`config.mk`:
```
export PLATFORM = ihp-sg13g2
export DESIGN_NAME = weight_feeder
export DESIGN_NICKNAME = d
export VERILOG_FILES = /design/src/rtl/tpu_pkg.sv /design/src/rtl/weight_feeder.sv
export SDC_FILE = /design/constraint.sdc
export NUM_CORES = 1
export LEC_CHECK = 0
export ABC_AREA = 1
export BUFFER_PORTS_ARGS = -buffer_cell sg13g2_buf_2
export CAP_MARGIN = 20
export CORE_MARGIN = 22
export CORE_UTILIZATION = 56
export CTS_BUF_LIST = sg13g2_buf_8
export CTS_CLUSTER_DIAMETER = 30
export DETAILED_ROUTE_END_ITERATION = 8
export PLACE_DENSITY = 0.87
export SETUP_SLACK_MARGIN = 0.5
export SLEW_MARGIN = 20
export SYNTH_ARGS = -nofsm -noshare
export SYNTH_HDL_FRONTEND = slang
export SYNTH_SLANG_ARGS = --single-unit
```
`constraint.sdc`:
```
create_clock -name clk_i -period 3.1 [get_ports clk_i]
set_input_delay 0.31 -clock clk_i [delete_from_list [all_inputs] [get_ports clk_i]]
set_output_delay 0.31 -clock clk_i [all_outputs]
set_load 0.01 [all_outputs]
```
`src/rtl/tpu_pkg.sv`:
```
// Shared TPU definitions: beat field positions used by both PEs and feeders,
// plus the weight feeder state encoding.
package tpu_pkg;

    localparam int W_VALID_BIT = 0;
    localparam int W_SEL_BIT   = 1;
    localparam int W_DATA_LSB  = 2;

    typedef enum logic {
        FEED_LOAD = 1'b0,
        FEED_FULL = 1'b1
    } feed_state_e;

endpackage

```
`src/rtl/weight_feeder.sv`:
```
// Weight feeder for one systolic PE column: loads ROWS weights into the shadow
// bank, then holds until the controller swaps banks.
module weight_feeder
    import tpu_pkg::*;
#(
    parameter int DATA_WIDTH = 8,
    parameter int ROWS       = 4,
    parameter int TILE_CNT_W = 16
) (
    input  logic                    clk_i,
    input  logic                    rst_i,
    input  logic [DATA_WIDTH-1:0]   w_data_i,
    input  logic                    w_valid_i,
    output logic                    w_ready_o,
    input  logic                    flush_i,
    input  logic                    swap_i,
    output logic [DATA_WIDTH+1:0]   weight_out,
    output logic                    shadow_full_o,
    output logic                    active_bank_o,
    output logic [TILE_CNT_W-1:0]   tiles_o,
    output logic                    err_o
);

    localparam int CNT_W = $clog2(ROWS + 1);
    localparam logic [CNT_W-1:0] LAST_CNT = CNT_W'(ROWS - 1);

    feed_state_e             state_q, state_d;
    logic [CNT_W-1:0]        cnt_q, cnt_d;
    logic                    bank_q, bank_d;
    logic [TILE_CNT_W-1:0]   tiles_q, tiles_d;
    logic                    err_q, err_d;
    logic [DATA_WIDTH+1:0]   weight_q, weight_d;
    logic                    accept_s;

    // State and output registers with synchronous reset
    always_ff @(posedge clk_i) begin
        if (rst_i) begin
            state_q  <= FEED_LOAD;
            cnt_q    <= {CNT_W{1'b0}};
            bank_q   <= 1'b0;
            tiles_q  <= {TILE_CNT_W{1'b0}};
            err_q    <= 1'b0;
            weight_q <= {(DATA_WIDTH+2){1'b0}};
        end else begin
            state_q  <= state_d;
            cnt_q    <= cnt_d;
            bank_q   <= bank_d;
            tiles_q  <= tiles_d;
            err_q    <= err_d;
            weight_q <= weight_d;
        end
    end

    // Next-state logic; a swap during LOAD is dropped and only flagged
    always_comb begin
        state_d = state_q;
        cnt_d   = cnt_q;
        bank_d  = bank_q;
        tiles_d = tiles_q;
        err_d   = err_q;
        case (state_q)
            FEED_LOAD: begin
                if (swap_i) begin
                    err_d = 1'b1;
                end else begin
                    err_d = err_q;
                end
                if (flush_i) begin
                    cnt_d = {CNT_W{1'b0}};
                end else if (accept_s) begin
                    if (cnt_q == LAST_CNT) begin
                        cnt_d   = {CNT_W{1'b0}};
                        state_d = FEED_FULL;
                    end else begin
                        cnt_d = cnt_q + {{(CNT_W-1){1'b0}}, 1'b1};
                    end
                end else begin
                    cnt_d = cnt_q;
                end
            end
            FEED_FULL: begin
                if (swap_i) begin
                    bank_d  = ~bank_q;
                    tiles_d = tiles_q + {{(TILE_CNT_W-1){1'b0}}, 1'b1};
                    cnt_d   = {CNT_W{1'b0}};
                    state_d = FEED_LOAD;
                end else begin
                    state_d = FEED_FULL;
                end
            end
            default: begin
                state_d = FEED_LOAD;
                cnt_d   = {CNT_W{1'b0}};
            end
        endcase
    end

    // Beat assembly; idle beats carry the post-swap sel so PEs see the flip at once
    always_comb begin
        weight_d = {(DATA_WIDTH+2){1'b0}};
        weight_d[W_VALID_BIT] = accept_s;
        weight_d[W_SEL_BIT]   = bank_d;
        if (accept_s) begin
            weight_d[DATA_WIDTH+1:W_DATA_LSB] = w_data_i;
        end else begin
            weight_d[DATA_WIDTH+1:W_DATA_LSB] = {DATA_WIDTH{1'b0}};
        end
    end

    // Handshake and status outputs derived from state
    always_comb begin
        w_ready_o     = (state_q == FEED_LOAD) && !flush_i;
        shadow_full_o = (state_q == FEED_FULL);
    end

    assign accept_s      = w_valid_i && w_ready_o;
    assign weight_out    = weight_q;
    assign active_bank_o = bank_q;
    assign tiles_o       = tiles_q;
    assign err_o         = err_q;

endmodule

```
==> reports/results.txt, run 1 <==
status: complete, no violations
Req. time, crit path: 3150 ps
Post-CTS Setup Repair Bufs: 0
CP Launch Point: shadow_full_o
DRT Metal2 WL: 2.36 mm
# H-tree levels: 3
row cnt: 17
Worst Hold Depth: 2
R2R depth: 9
slew margin rel.: 0.916
Die Y: 109 um
Bufs on Longest Clock Path: 2
first-pass GRT wire length: 6.68 mm
main combinational cell family by area after synthesis: simple AND/OR/NAND/NOR gates
drt total wl: 4.18 mm
most common cell after layout, fill and taps aside: buf_2
WL Metal3: 1.79 mm
max-slew violations: 0
register bit total from synthesis: 31
share of layout cells above drive strength 1: 0.275
unrepaired setup endpoints after global routing: false
Clock Latency Late Sink: 160 ps
post-synthesis mux area share: 0
HP Class: flop to flop
RR Startpoint: shadow_full_o
Total GRT Usage: 0.0529
syn_area_per_cell: 17.6 um2
final net count: 232
Seq/Total Area, Yosys: 0.636
DP Wirelength: 3.56 mm
fmax: 671 MHz
Cells after Synth: 136
reg-to-reg endpoint: tiles_o[14]
total gr overflow: 0
tapcell count: 0
Die Footprint: 11900 um2
Sink Count: 31
Final Cycle Share: 0.481
area grow syn2layout: 34.2%
CTS buffer count: 9
Die X: 109 um
Hold Buf Count CTS: 0
area of the multi-input gates: 720 um2
DRT Pass-1 Iters: 4
post-layout util: 0.769
Ports: 43
Final ANT Viol Nets: 0
max-fanout violation count: 0
initial antenna violation count: 0
Via Count: 1029
Max Cap Viol: 0
TNS Setup: 0 ps
DRC Markers: 0
sequential cell area: 1520 um2
Core Footprint: 4160 um2
crit path launch type: flop
synth unique cells: 20
CTS tree: done
critical path peak fanout: 6
critical hold path startpoint: cnt_q[2]
Hold Path Sink: cnt_q[2]
YS warnings: 1
WS Path Type: flop to flop
largest net degree at the start of global routing: 9
DR WL/cell: 19.2 um
Worst-path clk slew: 20 ps
final hold violation count: 0
Setup-failing EPs final: 0
measured slew at the worst slew-check pin: 210 ps
Critical Path AT: 1540 ps
LEAKAGE: 0.0793 uW
xor and xnor area share after synthesis: 0
FF-to-FF setup slack: 1610 ps
vias in the first global route: 1076
Root Buffer: buf_8
Simple-Gate Fraction of Synth Area: 0.261
Gates resized, CTS repair: 0
Layout Skew: 0.705 ps
Cell Pwr Density: 278 nW/um2
RD Place Congestion: 0.577
most frequent cells in the layout: 42 x buf_2, 31 x dfrbpq_1, 31 x tiehi
Iter 0 DRT Violations: 36
Via density: 4.72
crit path capture type: flop
Post-Syn Area: 2390 um2
worst vdd ir: 0.00248 V
Filler Cell Count: 181
Compound-Gate Fraction of Synth Area: 0.0410
Starting Density: 0.573
number of I/O port buffers: 42
Tmin final: 1490 ps
Metal4 routed WL: 31 um
antenna cells: 0
## cells in the mapped netlist
master / count / area, um2
o21ai_1: 3 / 27.2
buf_1: 3 / 21.8
inv_1: 20 / 109
nor2_2: 1 / 10.9
a21o_1: 2 / 25.4
nor3_2: 3 / 49.0
nor3_1: 15 / 136
a21oi_1: 5 / 45.4
nand2_1: 8 / 58.1
inv_4: 1 / 10.9
nand2b_2: 1 / 14.5
tiehi: 1 / 7.26
nand2_2: 3 / 32.7
dfrbpq_1: 31 / 1520
nor2b_1: 11 / 99.8
nand3_1: 1 / 9.07
nor2_1: 21 / 152
and2_1: 1 / 9.07
nand4_1: 3 / 32.7
nand2b_1: 2 / 18.1
## stage by stage
| stage | area, um2 | std cells | total power [uW] | setup slack, ps | hold slack [ps] |
|---|---|---|---|---|---|
| floorplan | 2610 | 166 | 568 | 1700 | 254 |
| global placement | 2990 | 208 | 578 | 1530 | 266 |
| detailed placement | 2990 | 208 | 579 | 1450 | 269 |
| CTS | 3200 | 218 | 897 | 1610 | 273 |
| global route | 3200 | 218 | 916 | 1430 | 275 |
| finish | 3200 | 218 | 890 | 1610 | 275 |
## routing by layer
metal   vias up  share of wire  GRT usage
Metal5        -              0          0
Metal4        0         0.0074          0
Metal3       16           0.43     0.0845
Metal2      425           0.56      0.133
Metal1      588              -          -
## how the worst max path moves through the flow
| stage | slack [ps] | endpoint |
|---|---|---|
| global route | 1430 | tiles_o[14] |
| CTS | 1610 | tiles_o[15] |
| global placement | 1530 | tiles_o[14] |
| finish | 1610 | tiles_o[14] |
| detailed placement | 1450 | tiles_o[15] |
| floorplan | 1700 | tiles_o[14] |
## cell type report
class                   instances  area share
clock buffers                   9      0.0663
clock inverters                 1     0.00170
inverters                      21      0.0374
multi-input cells              80       0.225
flip-flops and latches         31       0.474
tie cells                      31      0.0702
repair buffers                 45       0.126
## registers in the layout, summed over array words and instances, names as in the netlist
| name | count |
|---|---|
| active_bank_o | 1 |
| cnt_q | 3 |
| err_o | 1 |
| shadow_full_o | 1 |
| tiles_o | 16 |
| weight_out | 9 |
## worst max-delay path: stages (launching register included)
cell and delay (ps):
dfrbpq_1 220, nand2_2 120, inv_4 40, nand4_1 180
nor3_2 150, nand4_1 220, nor3_2 200, and2_1 140
nor2_1 40, nor2_2 40
## power breakdown
part	internal, uW	switching, uW
logic	11.3	14.2
registers	549	1.58
clock network	213	102
total	773	117
## kinds of logic (layout without fill, tap and decap cells)
family,after synthesis,count (layout)
AND/OR/NAND/NOR,70,70
buffers and inverters,24,76
flip-flops,31,31
AO/OA/AOI/OAI,10,10
other,1,31
(Power assumes the default switching activity.)
==> run 2: changes to the inputs <==
Settings changed: ABC_AREA 1 to 0, CORE_ASPECT_RATIO set to 0.9, CORE_UTILIZATION 56 to 53, PLACE_DENSITY 0.87 to 0.83.
Clock period 3.1 ns to 1.55 ns, I/O delays scaled along.
==> run 2 against run 1 <==
  * Global-route usage is 0.20 points higher
  * Critical endpoint unchanged
  * Critical path type unchanged
  * Synthesized cell count shrank 1.5%
  * Clock skew up 1.1 ps
  * First-iteration DRC count rose by 78%
==> reports/results.txt, run 2 <==
number of I/O port buffers: 42
Sink Count: 31
main combinational cell family by area after synthesis: simple AND/OR/NAND/NOR gates
TNS Setup: 0 ps
Max Cap Viol: 0
max-fanout violation count: 0
Total GRT Usage: 0.0549
Via density: 5.15
max-slew violations: 0
xor and xnor area share after synthesis: 0.0873
Filler Cell Count: 182
DRT Pass-1 Iters: 4
Via Count: 1230
area leader, netlist: dfrbpq_1
YS warnings: 1
measured slew at the worst slew-check pin: 194 ps
Cell Pwr Density: 499 nW/um2
Die Y: 109 um
LEAKAGE: 0.0900 uW
# H-tree levels: 3
most frequent cells in the layout: 46 x buf_2, 31 x tiehi, 21 x buf_1
Worst-path clk slew: 30 ps
slew margin rel.: 0.922
DP Wirelength: 3.65 mm
Starting Density: 0.539
worst vdd ir: 0.00263 V
post-synth top area share: 0.609
top-count cell post-synth: dfrbpq_1
Critical Path AT: 1170 ps
unrepaired setup endpoints after global routing: true
crit path launch type: flop
area of the multi-input gates: 938 um2
Placed Instance Area: 3090 um2
Primary FF master, synth: dfrbpq_1
final hold violation count: 0
post-layout util: 0.780
Iter 0 DRT Violations: 64
antenna cells: 0
largest net degree at the start of global routing: 9
Core Footprint: 4630 um2
vias in the first global route: 1198
Compound-Gate Fraction of Synth Area: 0.0415
Final Cycle Share: 0.728
Req. time, crit path: 1590 ps
Simple-Gate Fraction of Synth Area: 0.224
share of layout cells above drive strength 1: 0.335
most common cell after layout, fill and taps aside: buf_2
Tmin final: 1130 ps
drt total wl: 5.48 mm
Cells after Synth: 134
row cnt: 17
Layout Skew: 1.84 ps
Ports: 43
critical path peak fanout: 5
syn_area_per_cell: 18.6 um2
final worst slack: 422 ps
Die X: 116 um
Place WS: 335 ps
CTS tree: done
Die Footprint: 12700 um2
Setup-failing EPs final: 0
final net count: 253
DRC Markers: 0
area grow syn2layout: 44.6%
post-synthesis mux area share: 0
fmax: 886 MHz
initial antenna violation count: 0
total gr overflow: 0
Clock Latency Late Sink: 160 ps
register bit total from synthesis: 31
Bufs on Longest Clock Path: 2
Post-Syn Area: 2490 um2
first-pass GRT wire length: 7.53 mm
tapcell count: 0
commonest cells in the netlist: 31 x dfrbpq_1, 20 x nor2_1, 10 x xnor2_1
WS Path Type: flop to flop
cell area after layout: 3610 um2
top cells by area, synth: dfrbpq_1 61%, nor2_1 5.8%, xnor2_1 5.8%
max FFs per register: 16
DR WL/cell: 22.9 um
sequential cell area: 1540 um2
CTS buffer count: 9
Root Buffer: buf_8
Seq/Total Area, Yosys: 0.609
synth unique cells: 26
Final ANT Viol Nets: 0
RD Place Congestion: 0.522
HP Class: input port to flop
status: complete, no violations
crit path capture type: flop
[run 2: cell count changes after synthesis, moves of 2 or more]
cell,change
xor2_1,+5
and2_1,+7
xnor2_1,+10
buf_1,+2
nor3_2,-3
nand2_2,-3
nand3_1,+3
nor3_1,-12
nor4_1,+6
inv_1,-13
nor2b_1,-10
[run 2: per-layer routing]
metal | vias up | track usage | wire [um]
Metal2 | 534 | 0.147 | 3270
Metal1 | 647 | - | -
Metal3 | 47 | 0.0810 | 1940
Metal5 | - | 0 | 5
Metal4 | 2 | 0 | 262
[run 2: timing repair]
| action | 4_1_cts | 5_1_grt |
|---|---|---|
| resized for setup | 11 | 15 |
| endpoints found under the setup margin | 17 | 17 |
| setup buffers | 7 | 16 |
| hold buffers | 0 | 0 |
| pin swaps | 5 | 11 |
| hold endpoints to repair | 0 | 0 |
[run 2: critical path, stage by stage, from the launching register on]
cell and delay [ps]:
dfrbpq_2 190, nand4_1 160, buf_2 150, or4_1 240
o21ai_1 170, a21oi_1 90
[run 2: logic make-up (layout without fill, tap and decap cells)]
group           after synthesis  in the layout
simple gates                 63             63
flops                        31             31
xor+xnor                     15             15
buf+inv                      13             88
compound gates               11             11
other cells                   1             31
[run 2: path summary, 6_finish.rpt]
| path | slack (ps) | to | startpoint | cells after the start |
|---|---|---|---|---|
| min | 140 | weight_out[6] | w_data_i[4] | 2 |
| min reg2reg | 280 | err_o | err_o | 2 |
| max | 420 | tiles_o[14] | shadow_full_o | 5 |
| max reg2reg | 420 | tiles_o[14] | shadow_full_o | 5 |
[run 2: report_power, final]
group / total (uW) / internal, uW / switching, uW
registers: 1100 / 1100 / 2.31
logic: 51.4 / 21.0 / 30.4
clock network: 648 / 427 / 221
total: 1800 / 1540 / 254
[run 2: per-stage QoR]
step,hold slack [ps],total power (uW),instances
6_report,136,1800,239
5_1_grt,125,1850,239
4_1_cts,132,1800,223
3_5_place_dp,276,1150,206
3_3_place_gp,267,1150,206
2_1_floorplan,242,1130,164
[run 2: layout make-up]
type,count,area share
sequential,31,0.428
multi-input combinational,89,0.260
timing repair buffer,71,0.179
tie,31,0.0624
clock buffer,9,0.0589
inverter,7,0.0106
clock inverter,1,0.00151
==> run 3: changes to the inputs <==
Settings changed: ABC_AREA 0 to 1, CORE_UTILIZATION 53 to 47, PLACE_DENSITY 0.83 to 0.78.
Clock period 1.55 ns to 1 ns, I/O delays scaled along.
==> run 3 against run 2 <==
  * Wire length rose by 42%
  * Critical path depth is 5 higher
  * Die area up 4.8%
  * Sequential share of layout area down 7.8 points
  * Via count up 21%
  * Final area up 23%
  * The run now ends with setup timing unresolved
  * Total power is 61% higher
  * Register-to-register slack worse by 910 ps
  * First-iteration DRC count is 66% higher
  * Clock-buffer cell count stayed put
  * Sequential power increased by 55%
  * Cell count rose by 16%
  * Largest cell class unchanged
==> reports/results.txt, run 3 (synthesis gave the netlist of run 1 again) <==
DP Wirelength: 3.90 mm
Switching Power: 469 uW
DRT Pass-1 Iters: 4
Req. time, crit path: 1040 ps
Gate power share: 0.039
area of the multi-input gates: 882 um2
post-layout util: 0.920
final worst slack: -491 ps
Internal Power: 2430 uW
final net count: 285
sequential cell area: 1550 um2
critical hold path startpoint: w_data_i[2]
antenna cells: 0
DRT Metal2 WL: 4.27 mm
Final Cycle Share: 1.49
crit path capture type: flop
fmax: 671 MHz
Sequential Power Share: 0.589
RR Startpoint: tiles_o[1]
Iter 0 DRT Violations: 106
Bufs on Longest Clock Path: 2
Tmin final: 1490 ps
area grow syn2layout: 85.4%
Clk pwr share: 0.373
CTS buffer count: 9
Inst Count DP: 230
share of layout cells above drive strength 1: 0.527
vias in the first global route: 1374
final hold violation count: 0
Hold Buf Count CTS: 0
slew margin rel.: 0.892
row cnt: 17
total gr overflow: 0
measured slew at the worst slew-check pin: 271 ps
Setup-failing EPs final: 10
drt total wl: 7.78 mm
Ports: 43
non-filler cells, final: 277
Root Buffer: buf_8
status: finished with violations
largest net degree at the start of global routing: 9
Total Power: 2900 uW
worst vdd ir: 0.00705 V
FF-to-FF setup slack: -490 ps
RD Place Congestion: 0.523
Starting Density: 0.496
most frequent cells in the layout: 46 x buf_8, 31 x tiehi, 31 x buf_2
LEAKAGE: 0.0859 uW
failing checks: setup timing
Max Cap Viol: 0
initial antenna violation count: 0
HP Class: input port to flop
Worst-path clk slew: 30 ps
Total GRT Usage: 0.0725
Sink Count: 31
WS Path Type: flop to flop
Via Count: 1494
Clock Latency Late Sink: 170 ps
most common cell after layout, fill and taps aside: buf_8
WHS: 81.7 ps
Die X: 119 um
Layout Skew: 4.62 ps
Metal4 routed WL: 807 um
critical path peak fanout: 5
Critical Path AT: 1530 ps
max-slew violations: 0
crit path launch type: flop
max FFs per register: 16
CP Launch Point: tiles_o[1]
Die Y: 112 um
max-fanout violation count: 0
# H-tree levels: 3
Filler Cell Count: 99
number of I/O port buffers: 42
Cell Pwr Density: 655 nW/um2
DRC Markers: 0
switching share of power: 0.162
Core Footprint: 4810 um2
Via density: 5.39
Die Footprint: 13300 um2
CTS tree: done
unrepaired setup endpoints after global routing: true
Final ANT Viol Nets: 0
DR WL/cell: 28.1 um
tapcell count: 0
first-pass GRT wire length: 9.94 mm
WL Metal3: 2.70 mm
## run 3: what timing repair did
item / 4_1_cts / 5_1_grt
endpoints found under the hold margin: 0 / 0
gates resized for setup: 72 / 38
setup buffers: 19 / 12
setup endpoints to repair: 61 / 61
pin swaps: 10 / 12
## run 3: per-layer routing
layer   vias to the layer above  GRT usage  share of wire
Metal1                      698          -              -
Metal4                        0     0.0101           0.10
Metal3                       87     0.0911           0.35
Metal2                      709      0.205           0.55
Metal5                        -          0              0
## run 3: through the flow
stage | TNS, ps | worst slack (ps) | area [um2]
floorplan | -1240 | -310 | 2650
detailed placement | -1440 | -283 | 3170
global route | -4130 | -606 | 4430
global placement | -1010 | -215 | 3170
finish | -3130 | -491 | 4430
CTS | -1350 | -259 | 4050
## run 3: cell type report
class,count,share of cell area
Sequential cell,31,0.350
Timing Repair Buffer,98,0.310
Multi-Input combinational cell,80,0.199
Tie cell,31,0.0508
Clock buffer,9,0.0480
Inverter,21,0.0336
Clock inverter,7,0.00861
## run 3: worst max-delay path, stage by stage (launching register included)
cell      delay (ps)
dfrbpq_2         200
nand2_2           80
nor3_2           100
nand4_1          170
nor3_2           130
nand4_1          200
nor3_2           150
buf_8            110
nand2_2           70
nand2b_2          30
nor2b_1          120
## run 3: power by group through the flow
stage	Combinational, uW	Clock, uW	Sequential, uW
6_report	112	1080	1710
3_5_place_dp	81.5	0	1720
4_1_cts	93.1	1060	1710
2_1_floorplan	45.4	0	1720
3_3_place_gp	78.4	0	1720
5_1_grt	122	1140	1710
## run 3: worst paths after layout
path                                      end  cells after the start
worst max-delay path              tiles_o[15]                     10
worst max register to register    tiles_o[15]                     10
worst min register to register       cnt_q[2]                      2
worst min-delay path            weight_out[4]                      2
